--- src/rtl/mem_ctrl_pkg.sv ---
// Shared types and constants for the memory request controller.
// The RMW_MERGE state and lane helper only matter when MEM_BYTE_WRITE_EN is defined.
package mem_ctrl_pkg;

    typedef enum logic [0:0] {
        IDLE      = 1'b0,
        RMW_MERGE = 1'b1
    } ctrl_state_e;

    localparam int          LANE_HI      = 1;
    localparam int          LANE_LO      = 0;
    localparam logic [1:0]  BYTE_EN_FULL = 2'b11;

    // Expands a 2-bit lane enable into a 16-bit bit mask.
    function automatic logic [15:0] lane_mask(input logic [1:0] byte_en);
        return {{8{byte_en[LANE_HI]}}, {8{byte_en[LANE_LO]}}};
    endfunction

endpackage

--- src/rtl/mem_byte_merge.sv ---
// Combinational byte-lane merge used by the read-modify-write path.
// Only built when MEM_BYTE_WRITE_EN is defined.
`ifdef MEM_BYTE_WRITE_EN
module mem_byte_merge
    import mem_ctrl_pkg::*;
(
    input  logic [15:0] old_data,
    input  logic [15:0] new_data,
    input  logic [1:0]  byte_en,
    output logic [15:0] merged_data
);

    logic [15:0] mask;

    assign mask        = lane_mask(byte_en);
    assign merged_data = (new_data & mask) | (old_data & ~mask);

endmodule
`endif

--- src/rtl/mem_request_controller.sv ---
// Valid/ready request front end for a 16-bit memory with a 1-cycle registered read.
// Define MEM_BYTE_WRITE_EN to enable byte-lane writes via a read-modify-write cycle.
module mem_request_controller
    import mem_ctrl_pkg::*;
#(
    parameter int ADDR_WIDTH = 8
) (
    input  logic                  clock,
    input  logic                  reset,
    input  logic                  req_valid,
    output logic                  req_ready,
    input  logic                  req_write,
    input  logic [ADDR_WIDTH-1:0] req_address,
    input  logic [15:0]           req_data,
    input  logic [1:0]            req_byte_en,
    output logic                  resp_valid,
    input  logic                  resp_ready,
    output logic [15:0]           resp_data,
    output logic                  mem_write_enable,
    output logic [ADDR_WIDTH-1:0] mem_read_address,
    output logic [ADDR_WIDTH-1:0] mem_write_address,
    output logic [15:0]           mem_data_in,
    input  logic [15:0]           mem_data_out
);

    logic [ADDR_WIDTH-1:0] rd_addr_q, rd_addr_d;
    logic                  resp_valid_q, resp_valid_d;
    logic                  req_fire, rd_fire, wr_fire, resp_fire;

    assign req_fire   = req_valid && req_ready;
    assign rd_fire    = req_fire && !req_write;
    assign wr_fire    = req_fire && req_write;
    assign resp_fire  = resp_valid_q && resp_ready;
    assign resp_valid = resp_valid_q;
    assign resp_data  = mem_data_out;

    // A new read takes priority over clearing: it reuses the slot freed by this cycle's handshake.
    always_comb begin
        rd_addr_d    = rd_addr_q;
        resp_valid_d = resp_valid_q;
        if (rd_fire) begin
            rd_addr_d    = req_address;
            resp_valid_d = 1'b1;
        end else if (resp_fire) begin
            resp_valid_d = 1'b0;
        end
    end

    always_ff @(posedge clock) begin
        if (reset) begin
            rd_addr_q    <= '0;
            resp_valid_q <= 1'b0;
        end else begin
            rd_addr_q    <= rd_addr_d;
            resp_valid_q <= resp_valid_d;
        end
    end

`ifdef MEM_BYTE_WRITE_EN
    ctrl_state_e           state_q, state_d;
    logic [ADDR_WIDTH-1:0] wr_addr_q, wr_addr_d;
    logic [15:0]           wr_data_q, wr_data_d;
    logic [1:0]            wr_be_q, wr_be_d;
    logic [15:0]           merged_data;
    logic                  partial_write;

    assign partial_write = req_write && (req_byte_en != BYTE_EN_FULL) && (req_byte_en != 2'b00);

    // A partial write borrows the read port, so it must wait until no read data is being held.
    assign req_ready = (state_q == IDLE) && (!resp_valid_q || resp_ready)
                       && !(partial_write && resp_valid_q) && !reset;

    mem_byte_merge u_merge (
        .old_data    (mem_data_out),
        .new_data    (wr_data_q),
        .byte_en     (wr_be_q),
        .merged_data (merged_data)
    );

    always_comb begin
        state_d           = state_q;
        wr_addr_d         = wr_addr_q;
        wr_data_d         = wr_data_q;
        wr_be_d           = wr_be_q;
        mem_write_enable  = 1'b0;
        mem_write_address = req_address;
        mem_data_in       = req_data;
        mem_read_address  = rd_fire ? req_address : rd_addr_q;
        case (state_q)
            IDLE: begin
                if (wr_fire) begin
                    if (req_byte_en == BYTE_EN_FULL) begin
                        mem_write_enable = 1'b1;
                    end else if (partial_write) begin
                        mem_read_address = req_address;
                        wr_addr_d        = req_address;
                        wr_data_d        = req_data;
                        wr_be_d          = req_byte_en;
                        state_d          = RMW_MERGE;
                    end
                end
            end
            RMW_MERGE: begin
                mem_write_enable  = !reset;
                mem_write_address = wr_addr_q;
                mem_data_in       = merged_data;
                state_d           = IDLE;
            end
            default: state_d = IDLE;
        endcase
    end

    always_ff @(posedge clock) begin
        if (reset) begin
            state_q   <= IDLE;
            wr_addr_q <= '0;
            wr_data_q <= '0;
            wr_be_q   <= '0;
        end else begin
            state_q   <= state_d;
            wr_addr_q <= wr_addr_d;
            wr_data_q <= wr_data_d;
            wr_be_q   <= wr_be_d;
        end
    end
`else
    logic unused_byte_en;

    assign unused_byte_en    = ^req_byte_en;
    assign req_ready         = (!resp_valid_q || resp_ready) && !reset;
    assign mem_write_enable  = wr_fire;
    assign mem_write_address = req_address;
    assign mem_data_in       = req_data;
    assign mem_read_address  = rd_fire ? req_address : rd_addr_q;
`endif

endmodule

--- config.mk ---
export PLATFORM = ihp-sg13g2
export DESIGN_NAME = mem_request_controller
export DESIGN_NICKNAME = d
export VERILOG_FILES = /design/src/rtl/mem_ctrl_pkg.sv /design/src/rtl/mem_byte_merge.sv /design/src/rtl/mem_request_controller.sv
export SDC_FILE = /design/constraint.sdc
export NUM_CORES = 1
export LEC_CHECK = 0
export ABC_CLOCK_PERIOD_IN_PS = 2600
export BUFFER_PORTS_ARGS = -buffer_cell sg13g2_buf_2
export CORE_AREA = 20 20 83 86
export DETAILED_ROUTE_END_ITERATION = 8
export DIE_AREA = 0 0 103 106
export MAX_ROUTING_LAYER = Metal4
export PLACE_DENSITY = 0.79
export SYNTH_ARGS = -nofsm -noshare
export SYNTH_HDL_FRONTEND = slang
export SYNTH_SLANG_ARGS = --single-unit
export TNS_END_PERCENT = 1
--- constraint.sdc ---
create_clock -name clock -period 2.6 [get_ports clock]
set_input_delay 0.13 -clock clock [delete_from_list [all_inputs] [get_ports clock]]
set_output_delay 0.13 -clock clock [all_outputs]
set_load 0.02 [all_outputs]
==> results of run 1 <==
## worst register-to-register path, stage by stage (launching register included)
cell,delay [ns]
dfrbpq_1,0.19
nor2b_2,0.14
or4_1,0.11
buf_1,0.22
mux2_1,0.22
## sequential cells by signal (all words and copies together), names as in the netlist
| signal | flops |
|---|---|
| rd_addr_q | 8 |
| resp_valid | 1 |
## worst max-delay path by stage
stage | startpoint | end | cells after the start
after global placement | req_valid | mem_read_address[4] | 5
after CTS | resp_valid | mem_read_address[6] | 4
after detailed placement | req_valid | mem_read_address[6] | 5
after floorplan | resp_valid | mem_read_address[0] | 3
after global routing | resp_valid | mem_read_address[7] | 4
final | resp_valid | mem_read_address[6] | 4
## layout make-up
type	instances	share of cell area, %
multi-input cells	30	34.2
flip-flops and latches	9	34.2
repair buffers	33	23.0
tie cells	9	5.07
clock buffers	3	2.11
inverters	2	0.986
clock inverters	1	0.423
## power by group through the flow
stage	sequential, W	clock (W)	combinational [W]
5_1_grt	0.000196	0.0000621	0.0000591
2_1_floorplan	0.000200	0	0.0000585
3_3_place_gp	0.000200	0	0.0000542
3_5_place_dp	0.000200	0	0.0000553
6_report	0.000197	0.0000547	0.0000543
4_1_cts	0.000196	0.0000585	0.0000556
## placed cells by master (no fill, tap or decap)
| cell type | count |
|---|---|
| nor2b_2 | 1 |
| buf_1 | 2 |
| nor2b_1 | 8 |
| or4_1 | 1 |
| dfrbpq_1 | 9 |
| nor4_2 | 1 |
| inv_1 | 2 |
| a21oi_1 | 1 |
| tiehi | 9 |
| nor2_1 | 1 |
| inv_2 | 1 |
| mux2_1 | 16 |
| buf_2 | 34 |
| and3_1 | 1 |
## kinds of logic after synthesis
kind of cell | share of synthesized area [%]
buffers and inverters | 26.4
multiplexers | 24.0
AND/OR/NAND/NOR | 11.7
flip-flops | 36.5
AO/OA/AOI/OAI | 0.751
other | 0.601
## metal layers
| layer | part of all wire (%) | up-vias |
|---|---|---|
| Metal3 | 45 | 2 |
| Metal5 | 0 | - |
| Metal1 | - | 234 |
| Metal2 | 55 | 227 |
| Metal4 | 0.16 | 0 |
## through the flow
step	hold WS [ns]	cell area [um^2]	total power, W	util [%]
6_report	0.115	1290	0.000306	34.1
5_1_grt	0.110	1290	0.000318	34.1
4_1_cts	0.104	1290	0.000310	34.1
3_5_place_dp	0.260	1260	0.000255	33.3
3_3_place_gp	0.260	1260	0.000254	33.3
2_1_floorplan	0.261	1270	0.000258	-
==> flow_summary.toml, run 1 <==
[place]
routabilityCongestion = 0.642
pre_cts_slack_ns = 1.37
dp.cells = 83
io_buffers = 31

[synth]
netlist.area_leader.share_pct = 36.5
ys_top_cells_by_area = "dfrbpq_1, buf_1, mux2_1"
yosys.area.top_type = "dfrbpq_1"
synth-seq-cells = 9
yosysMostFrequentCell = "buf_1"
syn_area_mm2 = 0.00121
syn_area_per_cell_um2 = 14.4
yosys_most_used_dff = "dfrbpq_1"
ys_seq_area_share_pct = 36.5
syn_inst = 84
ys_types = 14
ys_top_cells_by_count = "buf_1, mux2_1, dfrbpq_1, nor2b_1"
synth_warnings = 1

[min_path]
min_path_cells = 2
hold_end = "resp_valid"
hold_path_class = "primary input to register"
hold_start = "reset"

[worst_setup_path]
end_kind = "output pin"
critPathTopFamily = "simple AND/OR/NAND/NOR gates"
r2r-end = "rd_addr_q[1]"
critical_path_buf_inv_count = 1
rrSetupSlack_ns = 1.60
critPathKind = "register to output pin"
worstPathRequired_ns = 2.47
reg2regPathDepth = 4
r2r_start = "resp_valid"
critPathLaunchType = "register"
cp.arrival_ns = 1.24
slowest_delay_ns = 0.43
path_max_fanout = 8
crit_slowest_cell = "nor4_2"
crit_chain = "nor2b_2, nor4_2, mux2_1, buf_2"

[clock_tree]
post_cts_resized = 0
numClockSinks = 9
cts-root-buf = "buf_2"
clockBufferDepth = 2
cts_setup_buffers = 0
cts_made_buffers = 3
cts_hold_buf = 0
cts_tree = "built"
h-tree-depth = 1
clkTransAtPathRegs_ns = 0.06
clk_latency_ns = 0.15

[power_and_ir_drop]
power_leakage_nw = 161
p_sw_share_pct = 19.5
p_per_area_mw_per_mm2 = 237
vdd_ir_drop_max_mv = 1.79
combPwrFrac_pct = 17.8
p_clk_share_pct = 17.9
internal_power_w = 0.000246
switchingPower_w = 0.0000595
sequentialPowerShare_pct = 64.3

[sta]
rsz0062_at_grt = "no"
hold_viol_final = 0
drv_fanout = 0
clock_skew_ns = 0.00284
finalSetupTns_ns = 0
fmax_ghz = 0.728
period_share_pct = 52.9
tightestPinTransition_ns = 0.552
setup_slack_ns = 1.23
slew_viol_final = 0
setup-violations-final = 0
fin_crit_ns = 1.37
max_slew_margin_pct = 78.0

[layout]
diodes = 0
drive_above_1_share_pct = 42.5
fillers = 254
fin_nets = 135
area.sequential_um2 = 441
area_delta_synth_final_pct = 6.61
multiInputGateArea_um2 = 441
fin_cells = 87

[drt]
avgViaCountPerCell = 5.32
drt_iter0_drc = 2
drc = 0
wl_per_cell_um = 29.5
metal2Wirelength_mm = 1.40
wl_metal3_mm = 1.16
drtAntennaViolNets = 0
via_count = 463
dr_wl_metal4_um = 4
routed_wl_mm = 2.56
drt-pass1-iter-count = 2

[die]
die_y_um = 106
fp.dieW_um = 103
die_area_mm2 = 0.0109
initial_utilization_pct = 32.0
num_tap_cells = 0
ioPinCount = 98
core_area_mm2 = 0.00377
rows = 16

[global_routing]
gr-usage-metal3_pct = 5.37
grt_use_metal2_pct = 8.00
grt_pass1_wl_mm = 3.72
track_usage_pct = 4.60
grt_max_degree = 9
metal4_usage_pct = 0.138
grt_pass1_vias = 528
antenna_found_initial = 0
grt-ovfl-total = 0
grt_busiest_layer = "Metal2"

[outcome]
status = "complete, no violations"

[job]
cap_violations = 0
(Power assumes the default switching activity.)
==> inputs of run 2 (changes only) <==
Settings changed: ABC_CLOCK_PERIOD_IN_PS 2600 to 1240, CORE_AREA 20 20 83 86 to not set, CORE_MARGIN set to 20, CORE_UTILIZATION set to 31, DIE_AREA 0 0 103 106 to not set, PLACE_DENSITY 0.79 to 0.83.
Clock period 2.6 ns to 1.24 ns, I/O delays scaled along.
==> flow_summary.toml, run 2 (same netlist as run 1, synthesis figures left out) <==
[place]
io_buffers = 31
dp_hpwl_mm = 2.05
routabilityCongestion = 0.648

[layout]
diodes = 0
area.sequential_um2 = 441
largest_reg_flops = 8
fillers = 229
final_common_cell = "buf_2"
multiInputGateArea_um2 = 441
drive_above_1_share_pct = 43.2
top_register = "rd_addr_q"
layout_common_cells = "buf_2, mux2_1, dfrbpq_1, tiehi, nor2b_1"
fin_nets = 136
area_delta_synth_final_pct = 7.36

[min_path]
hold_path_class = "primary input to register"
hold_start = "reset"
min_path_cells = 2

[sta]
rsz0062_at_grt = "no"
drv_fanout = 0
period_share_pct = 85.8
setup-violations-final = 0
tightestPinTransition_ns = 0.160
max_slew_margin_pct = 93.6
hold_viol_final = 0
fin_crit_ns = 1.06
holdWs_ns = 0.0753
fmax_ghz = 0.940
finalSetupTns_ns = 0
slew_viol_final = 0
clock_skew_ns = 0.00202

[global_routing]
grt_pass1_wl_mm = 3.60
grt_max_degree = 9
track_usage_pct = 4.49
antenna_found_initial = 0
grt-ovfl-total = 0
grt_pass1_vias = 537

[clock_tree]
clk_latency_ns = 0.16
cts_made_buffers = 3
cts-root-buf = "buf_2"
clockBufferDepth = 2
cts_tree = "built"
numClockSinks = 9
post_cts_resized = 0
cts_hold_buf = 0
cts_setup_buffers = 0
h-tree-depth = 1
clkTransAtPathRegs_ns = 0.06

[die]
fp.dieW_um = 102
num_tap_cells = 0
ioPinCount = 98
rows = 15
die_area_mm2 = 0.0105
die_y_um = 102
core_area_mm2 = 0.00351
initial_utilization_pct = 34.4

[worst_setup_path]
worstPathRequired_ns = 1.18
path_max_fanout = 8
cp.arrival_ns = 1.00
critPathLaunchType = "register"
reg2regPathDepth = 4
end_kind = "output pin"
critPathKind = "register to output pin"
startpoint = "resp_valid"
r2r_start = "resp_valid"

[drt]
routed_wl_mm = 2.41
avgViaCountPerCell = 5.19
drc = 0
drt-pass1-iter-count = 3
via_count = 457
wl_per_cell_um = 27.4
drt_iter0_drc = 14
drtAntennaViolNets = 0

[power_and_ir_drop]
power_leakage_nw = 144
p_per_area_mw_per_mm2 = 496
vdd_ir_drop_max_mv = 2.44

[job]
cap_violations = 0

[outcome]
status = "complete, no violations"
[run 2: changes by cell type in the layout (fill, tap and decap cells not counted), sizes merged]
cell,previous run,this run
buf,36,37
[run 2: per-stage QoR]
step	area (um^2)	cells	power (W)	utilization [%]	setup WS [ns]
2_1_floorplan	1270	92	0.000541	-	0.267
3_3_place_gp	1260	84	0.000532	36.0	0.257
3_5_place_dp	1260	84	0.000535	36.0	0.222
4_1_cts	1300	88	0.000651	36.9	0.0632
5_1_grt	1300	88	0.000672	37.0	0.0838
6_report	1300	88	0.000643	37.0	0.176
[run 2: layer usage]
| metal | wire [um] | share of wire [%] | global-route usage [%] | vias up |
|---|---|---|---|---|
| Metal1 | - | - | - | 237 |
| Metal2 | 1290 | 54 | 7.73 | 188 |
| Metal3 | 1020 | 42 | 4.72 | 32 |
| Metal4 | 94 | 3.9 | 0.960 | 0 |
| Metal5 | 0 | 0 | - | - |
[run 2: final timing paths]
path | end | slack, ns
worst min-delay path | resp_valid | 0.08
worst max register to register | rd_addr_q[5] | 0.24
worst max-delay path | mem_read_address[6] | 0.18
worst min register to register | rd_addr_q[6] | 0.39
[run 2: cell type report]
cell class                      count  share of cell area, %
Timing Repair Buffer               34                   23.5
Clock buffer                        3                   2.10
Multi-Input combinational cell     30                   34.0
Tie cell                            9                   5.03
Sequential cell                     9                   34.0
Inverter                            2                  0.979
Clock inverter                      1                  0.420
[run 2: critical path, cell delays in order, from the launching register on]
cell,delay [ns]
dfrbpq_1,0.19
nor2b_2,0.10
nor4_2,0.09
buf_2,0.18
mux2_1,0.19
buf_2,0.10
[run 2: where the power goes]
| group | switching (W) | internal (W) | total [W] |
|---|---|---|---|
| logic | 0.0000572 | 0.0000572 | 0.000114 |
| clock network | 0.0000653 | 0.0000505 | 0.000116 |
| registers | 0.00000427 | 0.000409 | 0.000413 |
| total | 0.000127 | 0.000516 | 0.000643 |
==> inputs of run 3 (changes only) <==
Settings changed: ABC_CLOCK_PERIOD_IN_PS 1240 to 1000, CORE_AREA set to 20 20 83 86, CORE_MARGIN 20 to not set, CORE_UTILIZATION 31 to not set, DIE_AREA set to 0 0 103 106, PLACE_DENSITY 0.83 to 0.79.
Clock period 1.24 ns to 1 ns, I/O delays scaled along.
==> flow_summary.toml, run 3 (same netlist as run 1, synthesis figures left out) <==
[outcome]
status = "complete, but fails checks"
violations = "negative setup slack"

[layout]
fin_nets = 136
drive_above_1_share_pct = 44.3
fillers = 256
top_register = "rd_addr_q"
fin_area_mm2 = 0.00133
largest_reg_flops = 8
fin_cells = 88
final_common_cell = "buf_2"
area.sequential_um2 = 441
diodes = 0
multiInputGateArea_um2 = 441
layout_common_cells = "buf_2, mux2_1, dfrbpq_1, tiehi, nor2b_1"
area_delta_synth_final_pct = 9.91

[drt]
via_count = 450
drc = 0
avgViaCountPerCell = 5.11
dr_wl_metal4_um = 4
routed_wl_mm = 2.52
drtAntennaViolNets = 0
wl_per_cell_um = 28.6
drt_iter0_drc = 8
wl_metal3_mm = 1.12
drt-pass1-iter-count = 2
metal2Wirelength_mm = 1.40

[worst_setup_path]
end_kind = "output pin"
worstPathRequired_ns = 0.95
r2r_start = "resp_valid"
r2r-end = "rd_addr_q[0]"
path_max_fanout = 8
crit_end = "mem_read_address[6]"
reg2regPathDepth = 4
startpoint = "resp_valid"
cp.arrival_ns = 0.97
rrSetupSlack_ns = 0.15
critPathLaunchType = "register"
critPathKind = "register to output pin"

[die]
die_y_um = 106
ioPinCount = 98
rows = 16
fp.dieW_um = 103
core_area_mm2 = 0.00377
initial_utilization_pct = 32.0
die_area_mm2 = 0.0109
num_tap_cells = 0

[clock_tree]
clockBufferDepth = 2
clkTransAtPathRegs_ns = 0.06
cts_setup_buffers = 0
cts_hold_buf = 0
cts_tree = "built"
cts-root-buf = "buf_2"
post_cts_resized = 0
cts_made_buffers = 3
h-tree-depth = 1
numClockSinks = 9
clk_latency_ns = 0.16

[global_routing]
grt-ovfl-total = 0
track_usage_pct = 4.45
antenna_found_initial = 0
grt_pass1_vias = 526
grt_max_degree = 9
grt_pass1_wl_mm = 3.61

[sta]
setup_slack_ns = -0.0197
rsz0062_at_grt = "yes"
setup-violations-final = 8
finalSetupTns_ns = -0.129
max_slew_margin_pct = 93.3
slew_viol_final = 0
clock_skew_ns = 0.00396
hold_viol_final = 0
tightestPinTransition_ns = 0.168
fmax_ghz = 0.981
drv_fanout = 0
fin_crit_ns = 1.02
period_share_pct = 102

[power_and_ir_drop]
power_w = 0.000802
vdd_ir_drop_max_mv = 6.07
power_leakage_nw = 159
p_per_area_mw_per_mm2 = 603

[place]
io_buffers = 31
pre_cts_slack_ns = 0.165
place_area_mm2 = 0.00130
dp.cells = 84
routabilityCongestion = 0.642

[job]
cap_violations = 0

[min_path]
hold_path_class = "primary input to register"
[run 3: cell count changes in the layout (fill, tap and decap cells not counted)]
| cell | delta |
|---|---|
| buf_8 | +2 |
| buf_1 | -1 |
| buf_2 | -1 |
[run 3: layout make-up]
| cell class | count | area share [%] |
|---|---|---|
| inverters | 2 | 0.956 |
| clock inverters | 1 | 0.410 |
| multi-input cells | 30 | 33.2 |
| tie cells | 9 | 4.92 |
| flip-flops and latches | 9 | 33.2 |
| repair buffers | 34 | 25.3 |
| clock buffers | 3 | 2.05 |
[run 3: worst min-delay path by stage]
stage	endpoint	cells past startpoint	start	slack, ns
floorplan	rd_addr_q[0]	1	req_address[0]	0.18
global placement	mem_data_in[10]	0	req_data[10]	0.10
detailed placement	mem_data_in[10]	0	req_data[10]	0.10
CTS	resp_valid	2	reset	0.03
global route	resp_valid	2	reset	0.04
finish	resp_valid	2	reset	0.03
[run 3: where the power goes]
part / internal, W / switching, W
Sequential: 0.000507 / 0.00000496
Clock: 0.0000627 / 0.0000805
Combinational: 0.0000756 / 0.0000710
[run 3: per-stage QoR]
step / utilization (%) / hold slack [ns]
2_1_floorplan: - / 0.181
3_5_place_dp: 34.3 / 0.100
5_1_grt: 35.2 / 0.0364
3_3_place_gp: 34.3 / 0.100
6_report: 35.2 / 0.0347
4_1_cts: 35.2 / 0.0295
[run 3: worst max-delay path, cell delays in order, from the launching register on]
cell,delay [ns]
dfrbpq_1,0.19
nor2b_2,0.10
nor4_2,0.13
buf_8,0.13
mux2_1,0.16
buf_2,0.10
[run 3: layer usage]
layer   GRT usage, %  share of wire (%)  vias up
Metal1             -                  -      236
Metal2          7.91                 55      212
Metal3          5.07                 44        2
Metal4         0.138               0.16        0
Metal5             -                  0        -
